===== src/rtl/mux_nto1_rr.sv =====
// N-channel registered multiplexer with valid/ready handshakes, fixed-select or
// round-robin arbitration, and a source-channel tag on every output word.
module mux_nto1_rr #(
  parameter int unsigned WIDTH  = 4,
  parameter int unsigned N      = 4,
  parameter int unsigned SWIDTH = $clog2(N)
) (
  input  logic                 clk,
  input  logic                 rst_n,
  input  logic                 mode,
  input  logic [SWIDTH-1:0]    sel,
  input  logic [N*WIDTH-1:0]   in_data,
  input  logic [N-1:0]         in_valid,
  output logic [N-1:0]         in_ready,
  output logic [WIDTH-1:0]     out_data,
  output logic [SWIDTH-1:0]    out_ch,
  output logic                 out_valid,
  input  logic                 out_ready
);

  logic [WIDTH-1:0]  out_data_q, out_data_d;
  logic [SWIDTH-1:0] out_ch_q, out_ch_d;
  logic              out_valid_q, out_valid_d;
  logic [SWIDTH-1:0] last_q, last_d;

  logic              load_c;
  logic              found_c;
  logic              xfer_c;
  logic [N-1:0]      grant_c;
  logic [SWIDTH-1:0] gnt_idx_c;
  logic [WIDTH-1:0]  gnt_data_c;
  logic [SWIDTH-1:0] tgt_c;

  // Output register can take a word when empty or being drained this cycle.
  assign load_c = !out_valid_q | out_ready;

  // Grant: fixed select, or first valid channel after the last winner.
  always_comb begin
    grant_c    = '0;
    gnt_idx_c  = '0;
    gnt_data_c = '0;
    tgt_c      = '0;
    found_c    = 1'b0;
    if (!mode) begin
      // A select value at or above N matches no channel, so nothing is granted.
      for (int unsigned k = 0; k < N; k++) begin
        if (sel == SWIDTH'(k) && in_valid[k]) begin
          grant_c[k] = 1'b1;
          gnt_idx_c  = SWIDTH'(k);
          gnt_data_c = in_data[k*WIDTH +: WIDTH];
          found_c    = 1'b1;
        end
      end
    end else begin
      for (int unsigned i = 1; i <= N; i++) begin
        tgt_c = SWIDTH'((32'(last_q) + i) % N);
        for (int unsigned k = 0; k < N; k++) begin
          if (!found_c && in_valid[k] && tgt_c == SWIDTH'(k)) begin
            grant_c[k] = 1'b1;
            gnt_idx_c  = SWIDTH'(k);
            gnt_data_c = in_data[k*WIDTH +: WIDTH];
            found_c    = 1'b1;
          end
        end
      end
    end
  end

  assign in_ready = grant_c & {N{load_c}};
  assign xfer_c   = found_c & load_c;

  // Next state: reload on a transfer, otherwise empty the register once accepted.
  always_comb begin
    out_data_d  = out_data_q;
    out_ch_d    = out_ch_q;
    out_valid_d = out_valid_q;
    last_d      = last_q;
    if (xfer_c) begin
      out_data_d  = gnt_data_c;
      out_ch_d    = gnt_idx_c;
      out_valid_d = 1'b1;
      if (mode) begin
        last_d = gnt_idx_c;
      end
    end else if (out_ready) begin
      out_valid_d = 1'b0;
    end
  end

  // Pointer resets to N-1 so channel 0 wins first.
  always_ff @(posedge clk or negedge rst_n) begin
    if (!rst_n) begin
      out_data_q  <= '0;
      out_ch_q    <= '0;
      out_valid_q <= 1'b0;
      last_q      <= SWIDTH'(N - 1);
    end else begin
      out_data_q  <= out_data_d;
      out_ch_q    <= out_ch_d;
      out_valid_q <= out_valid_d;
      last_q      <= last_d;
    end
  end

  assign out_data  = out_data_q;
  assign out_ch    = out_ch_q;
  assign out_valid = out_valid_q;

endmodule


===== config.mk =====
export PLATFORM = asap7
export DESIGN_NAME = mux_nto1_rr
export DESIGN_NICKNAME = d
export VERILOG_FILES = /design/src/rtl/mux_nto1_rr.sv
export SDC_FILE = /design/constraint.sdc
export NUM_CORES = 1
export LEC_CHECK = 0
export BUFFER_PORTS_ARGS = -buffer_cell BUFx2_ASAP7_75t_R
export CAP_MARGIN = 25
export CELL_PAD_IN_SITES_DETAIL_PLACEMENT = 0
export CELL_PAD_IN_SITES_GLOBAL_PLACEMENT = 1
export CORE_MARGIN = 1.5
export CORE_UTILIZATION = 40
export CORNER = WC
export CTS_BUF_LIST = BUFx8_ASAP7_75t_R BUFx16f_ASAP7_75t_R
export DETAILED_ROUTE_END_ITERATION = 8
export PLACE_DENSITY_LB_ADDON = 0.05
export SYNTH_ARGS = -nofsm -noshare
export SYNTH_HDL_FRONTEND = slang
export SYNTH_SLANG_ARGS = --single-unit

===== constraint.sdc =====
# times in ps, capacitances in fF
create_clock -name clk -period 955 [get_ports clk]
set_input_delay 143.25 -clock clk [delete_from_list [all_inputs] [get_ports clk]]
set_output_delay 143.25 -clock clk [all_outputs]
set_load 5 [all_outputs]

Yosys cells after proc, flatten, opt, wreduce, memory -nomap -nowiden
Cells that the tools add are included.
{"block": "totals", "register_bits": 9, "word_cells": 181}
{"block": "op_classes", "addsub": 4, "eq_ne": 15, "n_mux": 97, "n_bitwise": 3, "n_reduce_logical": 58}
{"op": "4-bit two-way mux", "count": 22}
{"op": "1-bit two-way mux", "count": 58}
{"op": "1-bit logical AND", "count": 35}
{"op": "2-bit two-way mux", "count": 17}
{"op": "2-bit equality test (second input constant)", "count": 10}
{"op": "1-bit logical NOT", "count": 16}
{"op": "2-bit by 1-bit equality test with 1-bit output (second input constant)", "count": 5}
{"op": "2-bit logical NOT", "count": 5}
{"op": "2-bit by 1-bit adder with 2-bit output (second input constant)", "count": 2}
{"op": "2-bit adder (second input constant)", "count": 2}
{"op": "4-bit bitwise AND", "count": 1}
{"op": "2-bit AND reduction", "count": 1}
{"op": "2-bit nonzero test", "count": 1}
{"op": "1-bit bitwise AND", "count": 1}
{"op": "1-bit OR", "count": 1}

Depth between registers and ports, before layout
Gate-level depths: netlist of run 1.
{"block": "depth", "depth_word": 82, "ltp_mapped": 7, "ltp_nobuf": 6}

Least setup slack after synthesis of run 1
No wires, ideal clock.
{"block": "synth_timing", "kind": "in2out", "from": "input port in_valid[2]", "to": "output port in_ready[0]", "arrival_time_ps": 374.9, "t_required_ps": 811.8, "path_slack_ps": 436.8, "stages": 6, "path_buffers": 1, "cell_sequence": "BUFx2 > OR2x2 > AOI221x1 > AND2x2 > AO21x1 > OA21x2"}
{"block": "synth_via", "elab_chain_cells": 55}
{"element": "start: declaration", "line": "13", "rtl": "input logic [N-1:0] in_valid,"}
{"element": "1-bit logical AND (2 in series)", "line": "58", "rtl": "if (!found_c && in_valid[k] && tgt_c == SWIDTH'(k)) begin"}
{"element": "1-bit two-way mux", "line": "58"}
{"element": "1-bit two-way mux", "line": "44", "rtl": "if (!mode) begin"}
{"element": "1-bit logical NOT", "line": "58"}
{"element": "1-bit logical AND (2 in series)", "line": "58"}
{"element": "1-bit two-way mux", "line": "58"}
{"element": "1-bit two-way mux", "line": "44"}
{"element": "1-bit logical NOT", "line": "58"}
{"element": "[... 35 more ...]"}
{"element": "1-bit logical AND (2 in series)", "line": "58"}
{"element": "1-bit two-way mux", "line": "58"}
{"element": "1-bit two-way mux", "line": "44"}
{"element": "1-bit logical NOT", "line": "58"}
{"element": "1-bit logical AND (2 in series)", "line": "58"}
{"element": "1-bit two-way mux (*)", "line": "58"}
{"element": "4-bit two-way mux (*)", "line": "44"}
{"element": "4-bit bitwise AND (*)", "line": "69", "rtl": "assign in_ready = grant_c & {N{load_c}};"}
{"element": "end: declaration", "line": "14", "rtl": "output logic [N-1:0] in_ready,"}
Mark *: on every way between the ends. The rest lies on a longest branch, timed or not. The select of a mux whose other input is x is not followed.

Worst setup path after layout of run 1
{"block": "layout_timing", "from": "register last_q[1]", "to": "output port in_ready[3]"}
{"block": "layout_via", "elab_chain_cells": 81}
{"element": "start: declaration", "line": "24", "rtl": "logic [SWIDTH-1:0] last_q, last_d;"}
{"element": "start signal: assignment", "line": "96", "rtl": "last_q <= SWIDTH'(N - 1);"}
{"element": "start signal: assignment", "line": "101", "rtl": "last_q <= last_d;"}
{"element": "2-bit by 1-bit adder with 2-bit output", "line": "56", "rtl": "tgt_c = SWIDTH'((32'(last_q) + i) % N);"}
{"element": "2-bit logical NOT", "line": "58"}
{"element": "1-bit logical AND", "line": "58"}
{"element": "1-bit two-way mux", "line": "58"}
{"element": "1-bit two-way mux", "line": "44"}
{"element": "1-bit logical NOT", "line": "58"}
{"element": "1-bit logical AND (2 in series)", "line": "58"}
{"element": "1-bit two-way mux", "line": "58"}
{"element": "[... 62 more ...]"}
{"element": "1-bit logical AND (2 in series)", "line": "58"}
{"element": "1-bit two-way mux", "line": "58"}
{"element": "1-bit two-way mux", "line": "44"}
{"element": "1-bit logical NOT", "line": "58"}
{"element": "1-bit logical AND (2 in series)", "line": "58"}
{"element": "1-bit two-way mux (*)", "line": "58"}
{"element": "4-bit two-way mux (*)", "line": "44"}
{"element": "4-bit bitwise AND (*)", "line": "69"}
Marks and branches as above.

==> flow_summary.ini, run 1 <==
[timing]
min_period_ps = 652
setup_viol = 0
skew_ps = 1.31
fin_setup_tns_ps = 0
drv_slew = 0
worstMarginPinSlew_ps = 227
fmax_mhz = 1530
slew_headroom = 0.291
rsz0062_at_grt = false
hold_ws_ps = 84.7
hold_violations = 0
fin_crit_sh = 0.682

[critical_path]
r2r_start = last_q[1]
cpMaxStageDelayCell = DFFASRHQNx1
cp_max_fo = 18
worst_path_most_repeated_cell = NOR2x1
regToRegSetupSlack_ps = 428
reg2reg_depth = 6
start_kind = flip-flop
endpoint_kind = primary output
cp.depth = 6
cp_cell_sequence = NOR2x1 -> AND4x1 -> NOR2x1 -> AO21x1 -> NOR2x1 -> BUFx2
required_ps = 812
rr_endpoint = out_ch[0]
slowest_delay_ps = 172
crit_type = flip-flop to primary output
critPathArrivalTime_ps = 508
critical_path.top_delay_family = simple AND/OR/NAND/NOR gates
worst-path-buf-inv = 1

[logic_synthesis]
synth_cell_type_count = 32
yosysWarnings = 1
synth-async-reset-ratio = 1.00
synthTopCellsByCount = 16 x INVx1, 11 x AO21x1, 11 x NOR2x1
netlist_top_cells_area = DFFASRHQNx1 19%, AO22x1 7.3%, AO221x1 5.7%, AO21x1 5.3%, NOR2x1 5.3%
yosysMostFrequentCell = INVx1
syn_inst = 157
ys.flop_type = DFFASRHQNx1
seq_area_frac_synth = 0.190
synth.top_cell.area_share = 0.190
synth_seq_cells = 9
syn_area_per_cell_sq_um = 0.115
synth_area_sq_um = 18.0
yosys.area.top_type = DFFASRHQNx1

[die]
io_pins = 37
fp.dieH_microns = 9.71
core_area_sq_um = 43.0
start_util = 0.418
die_w_microns = 9.71
num_rows = 24
dieArea_sq_um = 94.2

[power_and_ir_drop]
p_sw_frac = 0.406
intPower_mw = 0.0332
p_seq_frac = 0.264
clock_power_share = 0.207
p_leak_nw = 220
p_comb_frac = 0.530
powerDensity_nw_per_um2 = 2560
p_sw_mw = 0.0229
p_total_mw = 0.0563
ir_worst_vdd_v = 0.000366

[outcome]
status = finished clean

[layout]
area.growth.synth_to_final_pct = 22.2
fin_util = 0.511
drive_gt1_frac = 0.395
final.fill_count = 265
antennaDiodeCount = 0
nets = 222
finalNonFillerCells = 243

[detailed_routing]
drtPass1Iterations = 4
wirelength_microns = 457
wl_per_cell_microns = 1.88
vias = 1714
route.detailed.drc = 0
viasPerCell = 7.05
drt_iter0_drc = 88
drtAntennaViolNets = 0

[grt]
track_usage = 0.0579
grt_max_degree = 19
grt_pass1_wl_microns = 749
grt_pass1_vias = 1606
grt_overflow_total = 0

[clock_tree]
post-cts-setup-buffer-count = 0
cts_hold_buf = 0
clk_path_buf_depth = 2
cts_sinks = 9
h-tree-depth = 1
cts-root-buf = BUFx8
cts_tree = done
post_cts_resized = 0
clock_latency_ps = 59
cts_made_buffers = 3
clk_pin_slew_worst_paths_ps = 16

[placed_design]
gp_congestion = 0.533
hpwl_microns = 366
port_buffers = 36
dp_cells = 239

[hold_path]
min-delay-start = out_ch[1]
min_to = out_ch[1]
hold_class = flip-flop to flip-flop
holdPathStages = 1

[run]
cap_violations = 0
==> final cells by class <==
| class | instances | area [sq um] | area share |
|---|---|---|---|
| Multi-Input combinational cell | 119 | 12.8 | 0.581 |
| Tie cell | 9 | 0.394 | 0.0179 |
| Timing Repair Buffer | 36 | 2.62 | 0.119 |
| Inverter | 18 | 0.816 | 0.0371 |
| Clock inverter | 1 | 0.0437 | 0.00199 |
| Tap cell | 48 | 1.40 | 0.0637 |
| Sequential cell | 9 | 3.41 | 0.155 |
| Clock buffer | 3 | 0.525 | 0.0239 |
==> flip-flops by register name, indices dropped and copies added, names as in the netlist <==
signal,count
out_ch,2
last_q,2
out_valid,1
out_data,4
==> metrics by stage <==
step / worst slack (ps) / instance area [sq um]
2_1_floorplan: 437 / 18.3
3_5_place_dp: 367 / 21.4
4_1_cts: 307 / 22.0
3_3_place_gp: 370 / 21.4
6_report: 303 / 22.0
5_1_grt: 289 / 22.0
==> logic make-up after synthesis <==
group | count (synthesis) | share of synthesized area
flops | 9 | 0.190
compound gates | 58 | 0.391
other cells | 1 | 0.00243
simple gates | 61 | 0.319
buf+inv | 28 | 0.0981
==> cell usage in the layout (no fill, tap or decap), drive strengths merged <==
cell	synthesis	layout
BUF	10	39
AO32	2	2
AO31	1	1
AO221	7	7
OAI21	2	2
AND4	7	7
AND5	4	4
OR4	2	2
AND2	7	7
INV	18	19
OR3	10	10
AO22	10	10
AND3	8	8
DFFASRHQN	9	9
OR2	5	5
AO211	1	1
OA211	5	5
AOI21	6	6
AO21	12	12
NAND2	4	4
OA21	9	9
OA22	1	1
AOI221	1	1
OR5	3	3
OA33	1	1
TIEHI	1	9
NOR2	11	11
==> layer usage <==
| metal | vias to the layer above | wire, microns | share of wire | global-route usage |
|---|---|---|---|---|
| M1 | 664 | - | - | - |
| M2 | 896 | 165 | 0.36 | 0.131 |
| M3 | 130 | 212 | 0.46 | 0.111 |
| M4 | 24 | 55 | 0.12 | 0.0147 |
| M5 | 0 | 23 | 0.050 | 0.0252 |
| M6 | 0 | 0 | 0 | 0 |
| M7 | - | 0 | 0 | 0 |
==> power by group through the flow <==
stage	Sequential [mW]	Clock [mW]	Combinational, mW
floorplan	0.0120	0	0.0279
global placement	0.0150	0	0.0298
detailed placement	0.0149	0	0.0298
CTS	0.0149	0.0117	0.0298
global route	0.0152	0.0120	0.0312
finish	0.0148	0.0117	0.0298
==> worst max path at each step <==
stage | startpoint | end | slack [ps]
after floorplan | in_valid[2] | in_ready[0] | 437
after global placement | last_q[1] | in_ready[3] | 370
after detailed placement | in_valid[0] | in_ready[0] | 367
after CTS | last_q[1] | in_ready[3] | 307
after global routing | last_q[1] | in_ready[3] | 289
final | last_q[1] | in_ready[3] | 303
Power figures use the tool's default switching activity.
==> run 2: changes to the inputs <==
Clock period 955 ps to 640 ps, I/O delays scaled along.
==> run 2 against run 1 <==
Global-route usage fell by 0.16 points. Core utilization rose by 0.34 points. Clock skew fell by 0.12 ps. Highest routed layer unchanged. Critical path depth did not move. Combinational power rose by 56%. Register-to-register slack got worse by 270 ps.
==> flow_summary.ini, run 2 (synthesis results as in run 1) <==
[outcome]
status = finished clean

[layout]
layout_commonest_cell = BUFx2
antennaDiodeCount = 0
mostFrequentLayoutCells = 38 x BUFx2, 17 x INVx1, 11 x NOR2x1, 11 x AO21x1
nets = 224
final.fill_count = 256
largest_reg_flops = 4
area.growth.synth_to_final_pct = 23.0
drive_gt1_frac = 0.401

[clock_tree]
clk_path_buf_depth = 2
clk_pin_slew_worst_paths_ps = 15
h-tree-depth = 1
post-cts-setup-buffer-count = 0
cts_made_buffers = 3
clock_latency_ps = 59
cts_sinks = 9
cts_hold_buf = 0
cts_tree = done
cts-root-buf = BUFx8
post_cts_resized = 0

[grt]
grt_pass1_vias = 1580
grt_max_degree = 16
track_usage = 0.0563
grt_overflow_total = 0
grt_pass1_wl_microns = 728

[power_and_ir_drop]
p_leak_nw = 222
p_total_mw = 0.0843
powerDensity_nw_per_um2 = 3810
ir_worst_vdd_v = 0.000624

[die]
core_area_sq_um = 43.0
fp.dieH_microns = 9.71
num_rows = 24
dieArea_sq_um = 94.2
io_pins = 37
die_w_microns = 9.71
start_util = 0.418

[detailed_routing]
wl_per_cell_microns = 1.87
drt_iter0_drc = 28
vias = 1685
wirelength_microns = 458
route.detailed.drc = 0
viasPerCell = 6.88
drtPass1Iterations = 4
drtAntennaViolNets = 0

[timing]
slew_headroom = 0.503
hold_ws_ps = 38.7
hold_violations = 0
fmax_mhz = 1770
fin_crit_sh = 0.881
setup_viol = 0
min_period_ps = 564
rsz0062_at_grt = false
drv_slew = 0
fin_setup_tns_ps = 0
skew_ps = 1.19
worstMarginPinSlew_ps = 159

[critical_path]
start_kind = flip-flop
required_ps = 544
cp_max_fo = 11
endpoint_kind = primary output
crit_type = flip-flop to primary output
critPathArrivalTime_ps = 468

[placed_design]
hpwl_microns = 371
port_buffers = 36
gp_congestion = 0.508

[hold_path]
hold_class = primary input to async pin

[run]
cap_violations = 0
run 2: cell count changes in the layout (fill, tap and decap cells not counted), sizes merged:
cell  change
BUF       +2
run 2: stage by stage:
| stage | cell area, sq um | setup WS [ps] | cells | utilization |
|---|---|---|---|---|
| 2_1_floorplan | 18.3 | 192 | 165 | - |
| 3_3_place_gp | 21.6 | 139 | 241 | 0.501 |
| 3_5_place_dp | 21.6 | 142 | 241 | 0.501 |
| 4_1_cts | 22.1 | 77.0 | 245 | 0.514 |
| 5_1_grt | 22.1 | 61.2 | 245 | 0.514 |
| 6_report | 22.1 | 76.0 | 245 | 0.514 |
run 2: area by class of cell:
cell class,instances,area [sq um],share of cell area
clock buffer,3,0.525,0.0237
clock inverter,1,0.0437,0.00198
inverter,18,0.816,0.0369
multi-input combinational,119,12.8,0.577
sequential,9,3.41,0.154
tap,48,1.40,0.0632
tie,9,0.394,0.0178
timing repair buffer,38,2.77,0.125
run 2: final timing paths:
check	from	endpoint	slack, ps	cells past startpoint
hold / removal	rst_n	out_data[0]	39	1
hold reg to reg	out_ch[1]	out_ch[1]	86	1
min in group clk	out_ch[1]	out_ch[1]	86	1
setup reg to reg	last_q[1]	out_ch[0]	163	6
setup / recovery	last_q[1]	in_ready[3]	76	6
max in group asynchronous	rst_n	last_q[1]	561	1
run 2: power by group:
| part | leakage, nW | internal (mW) | switching, mW |
|---|---|---|---|
| Combinational | 190 | 0.0213 | 0.0251 |
| Sequential | 22.1 | 0.0161 | 0.00446 |
| Clock | 10.3 | 0.0126 | 0.00456 |
| Total | 222 | 0.0500 | 0.0341 |
run 2: layer usage:
metal,global-route usage,vias to the layer above,part of all wire,wire (microns)
M7,0,-,0,0
M6,0,0,0,0
M5,0.0243,0,0.052,24
M4,0.00964,26,0.085,39
M3,0.110,114,0.48,218
M2,0.129,877,0.38,175
M1,-,668,-,-
run 2: worst max-delay path: stages (launching register included):
cell and delay, ps:
DFFASRHQNx1 148, NOR2x1 66, AND4x1 69, NOR2x1 25, AO21x1 39, NOR2x1 17
BUFx2 43
==> run 3: changes to the inputs <==
Settings changed: GPL_TIMING_DRIVEN set to 0.
==> run 3 against run 2 <==
Non-clock buffer count grew 8. Largest cell class unchanged. Routed wire length is 2.8% higher. Setup slack worse by 5.0 ps.
==> flow_summary.ini, run 3 (synthesis results as in run 1) <==
[clock_tree]
clk_pin_slew_worst_paths_ps = 16
post-cts-setup-buffer-count = 0
cts_hold_buf = 0
h-tree-depth = 1
clk_path_buf_depth = 2
cts_tree = done
post_cts_resized = 0
cts_sinks = 9
clock_latency_ps = 59
cts_made_buffers = 3
cts-root-buf = BUFx8

[detailed_routing]
route.detailed.drc = 0
wirelength_microns = 471
drt_iter0_drc = 77
drtPass1Iterations = 2
vias = 1754
drtAntennaViolNets = 0
wl_per_cell_microns = 1.86
viasPerCell = 6.93

[die]
core_area_sq_um = 43.0
dieArea_sq_um = 94.2
num_rows = 24
fp.dieH_microns = 9.71
die_w_microns = 9.71
io_pins = 37
start_util = 0.418

[layout]
nets = 232
seqCellArea_sq_um = 3.41
final.fill_count = 252
drive_gt1_frac = 0.424
mostFrequentLayoutCells = 43 x BUFx2, 17 x INVx1, 11 x NOR2x1, 11 x AO21x1
largest_reg_flops = 4
area.growth.synth_to_final_pct = 27.5
antennaDiodeCount = 0
multi_input_area_sq_um = 12.8
layout_commonest_cell = BUFx2

[placed_design]
port_buffers = 36
pre_cts_slack_ps = 119
gp_congestion = 0.510
hpwl_microns = 385

[power_and_ir_drop]
p_comb_frac = 0.599
p_sw_mw = 0.0349
clock_power_share = 0.196
powerDensity_nw_per_um2 = 3820
p_seq_frac = 0.205
p_leak_nw = 236
p_sw_frac = 0.399
ir_worst_vdd_v = 0.000679
intPower_mw = 0.0524

[critical_path]
start_kind = flip-flop
required_ps = 544
slowest_delay_ps = 92
critPathArrivalTime_ps = 473
crit_type = flip-flop to primary output
endpoint_kind = primary output
r2r_start = last_q[1]
startpoint = last_q[1]
cp_cell_sequence = BUFx6f -> BUFx2 -> AO21x1 -> AOI221x1 -> AND2x2 -> AO21x1 -> OA21x2 -> BUFx2
cpMaxStageDelayCell = DFFASRHQNx1
cp_max_fo = 10

[grt]
grt_pass1_wl_microns = 763
grt_overflow_total = 0
grt_pass1_vias = 1613
track_usage = 0.0596
grt_max_degree = 11

[outcome]
status = finished clean

[timing]
fin_setup_tns_ps = 0
skew_ps = 1.08
hold_violations = 0
slew_headroom = 0.748
rsz0062_at_grt = false
fmax_mhz = 1760
setup_viol = 0
worstMarginPinSlew_ps = 80.7
setup_slack_ps = 71.1
drv_slew = 0
min_period_ps = 569
fin_crit_sh = 0.889
hold_ws_ps = 38.5

[hold_path]
hold_class = primary input to async pin

[run]
cap_violations = 0
[run 3: area by class of cell]
cell class | count | area share
multi-input combinational | 119 | 0.557
sequential | 9 | 0.149
timing repair buffer | 36 | 0.114
tap | 48 | 0.0610
buffer | 10 | 0.0413
inverter | 18 | 0.0356
clock buffer | 3 | 0.0229
tie | 9 | 0.0172
clock inverter | 1 | 0.00191
[run 3: path summary, 6_finish.rpt]
check,end,slack [ps],depth (start not counted)
worst max-delay path,in_ready[0],71,8
worst min register to register,out_ch[1],85,1
worst max register to register,out_ch[0],205,7
min in group clk,out_ch[1],85,1
worst min-delay path,out_data[0],39,1
max in group asynchronous,last_q[0],560,1
[run 3: routing by layer]
metal / share of wire / GRT usage / up-vias / wire, microns
M1: - / - / 684 / -
M3: 0.46 / 0.115 / 134 / 217
M2: 0.38 / 0.137 / 911 / 178
M5: 0.045 / 0.0239 / 0 / 21
M6: 0 / 0 / 0 / 0
M7: 0 / 0 / - / 0
M4: 0.11 / 0.0134 / 25 / 53
[run 3: worst max-delay path, delay by kind of cell, from the launching register on]
| kind | cells | cell delay [ps] |
|---|---|---|
| AO/OA/AOI/OAI | 4 | 141 |
| buffers and inverters | 3 | 132 |
| flip-flops | 1 | 92 |
| AND/OR/NAND/NOR | 1 | 45 |
[run 3: per-stage QoR]
stage | utilization | area, sq um | instances | total power [mW]
finish | 0.533 | 22.9 | 253 | 0.0876
floorplan | - | 18.3 | 165 | 0.0594
global route | 0.533 | 22.9 | 253 | 0.0907
global placement | 0.520 | 22.4 | 249 | 0.0702
detailed placement | 0.520 | 22.4 | 249 | 0.0705
CTS | 0.533 | 22.9 | 253 | 0.0878
[run 3: power groups by stage]
stage,combinational (mW),sequential [mW],clock [mW]
after floorplan,0.0415,0.0179,0
after global placement,0.0521,0.0181,0
after detailed placement,0.0523,0.0181,0
after CTS,0.0524,0.0180,0.0174
after global routing,0.0548,0.0182,0.0177
final,0.0525,0.0179,0.0172
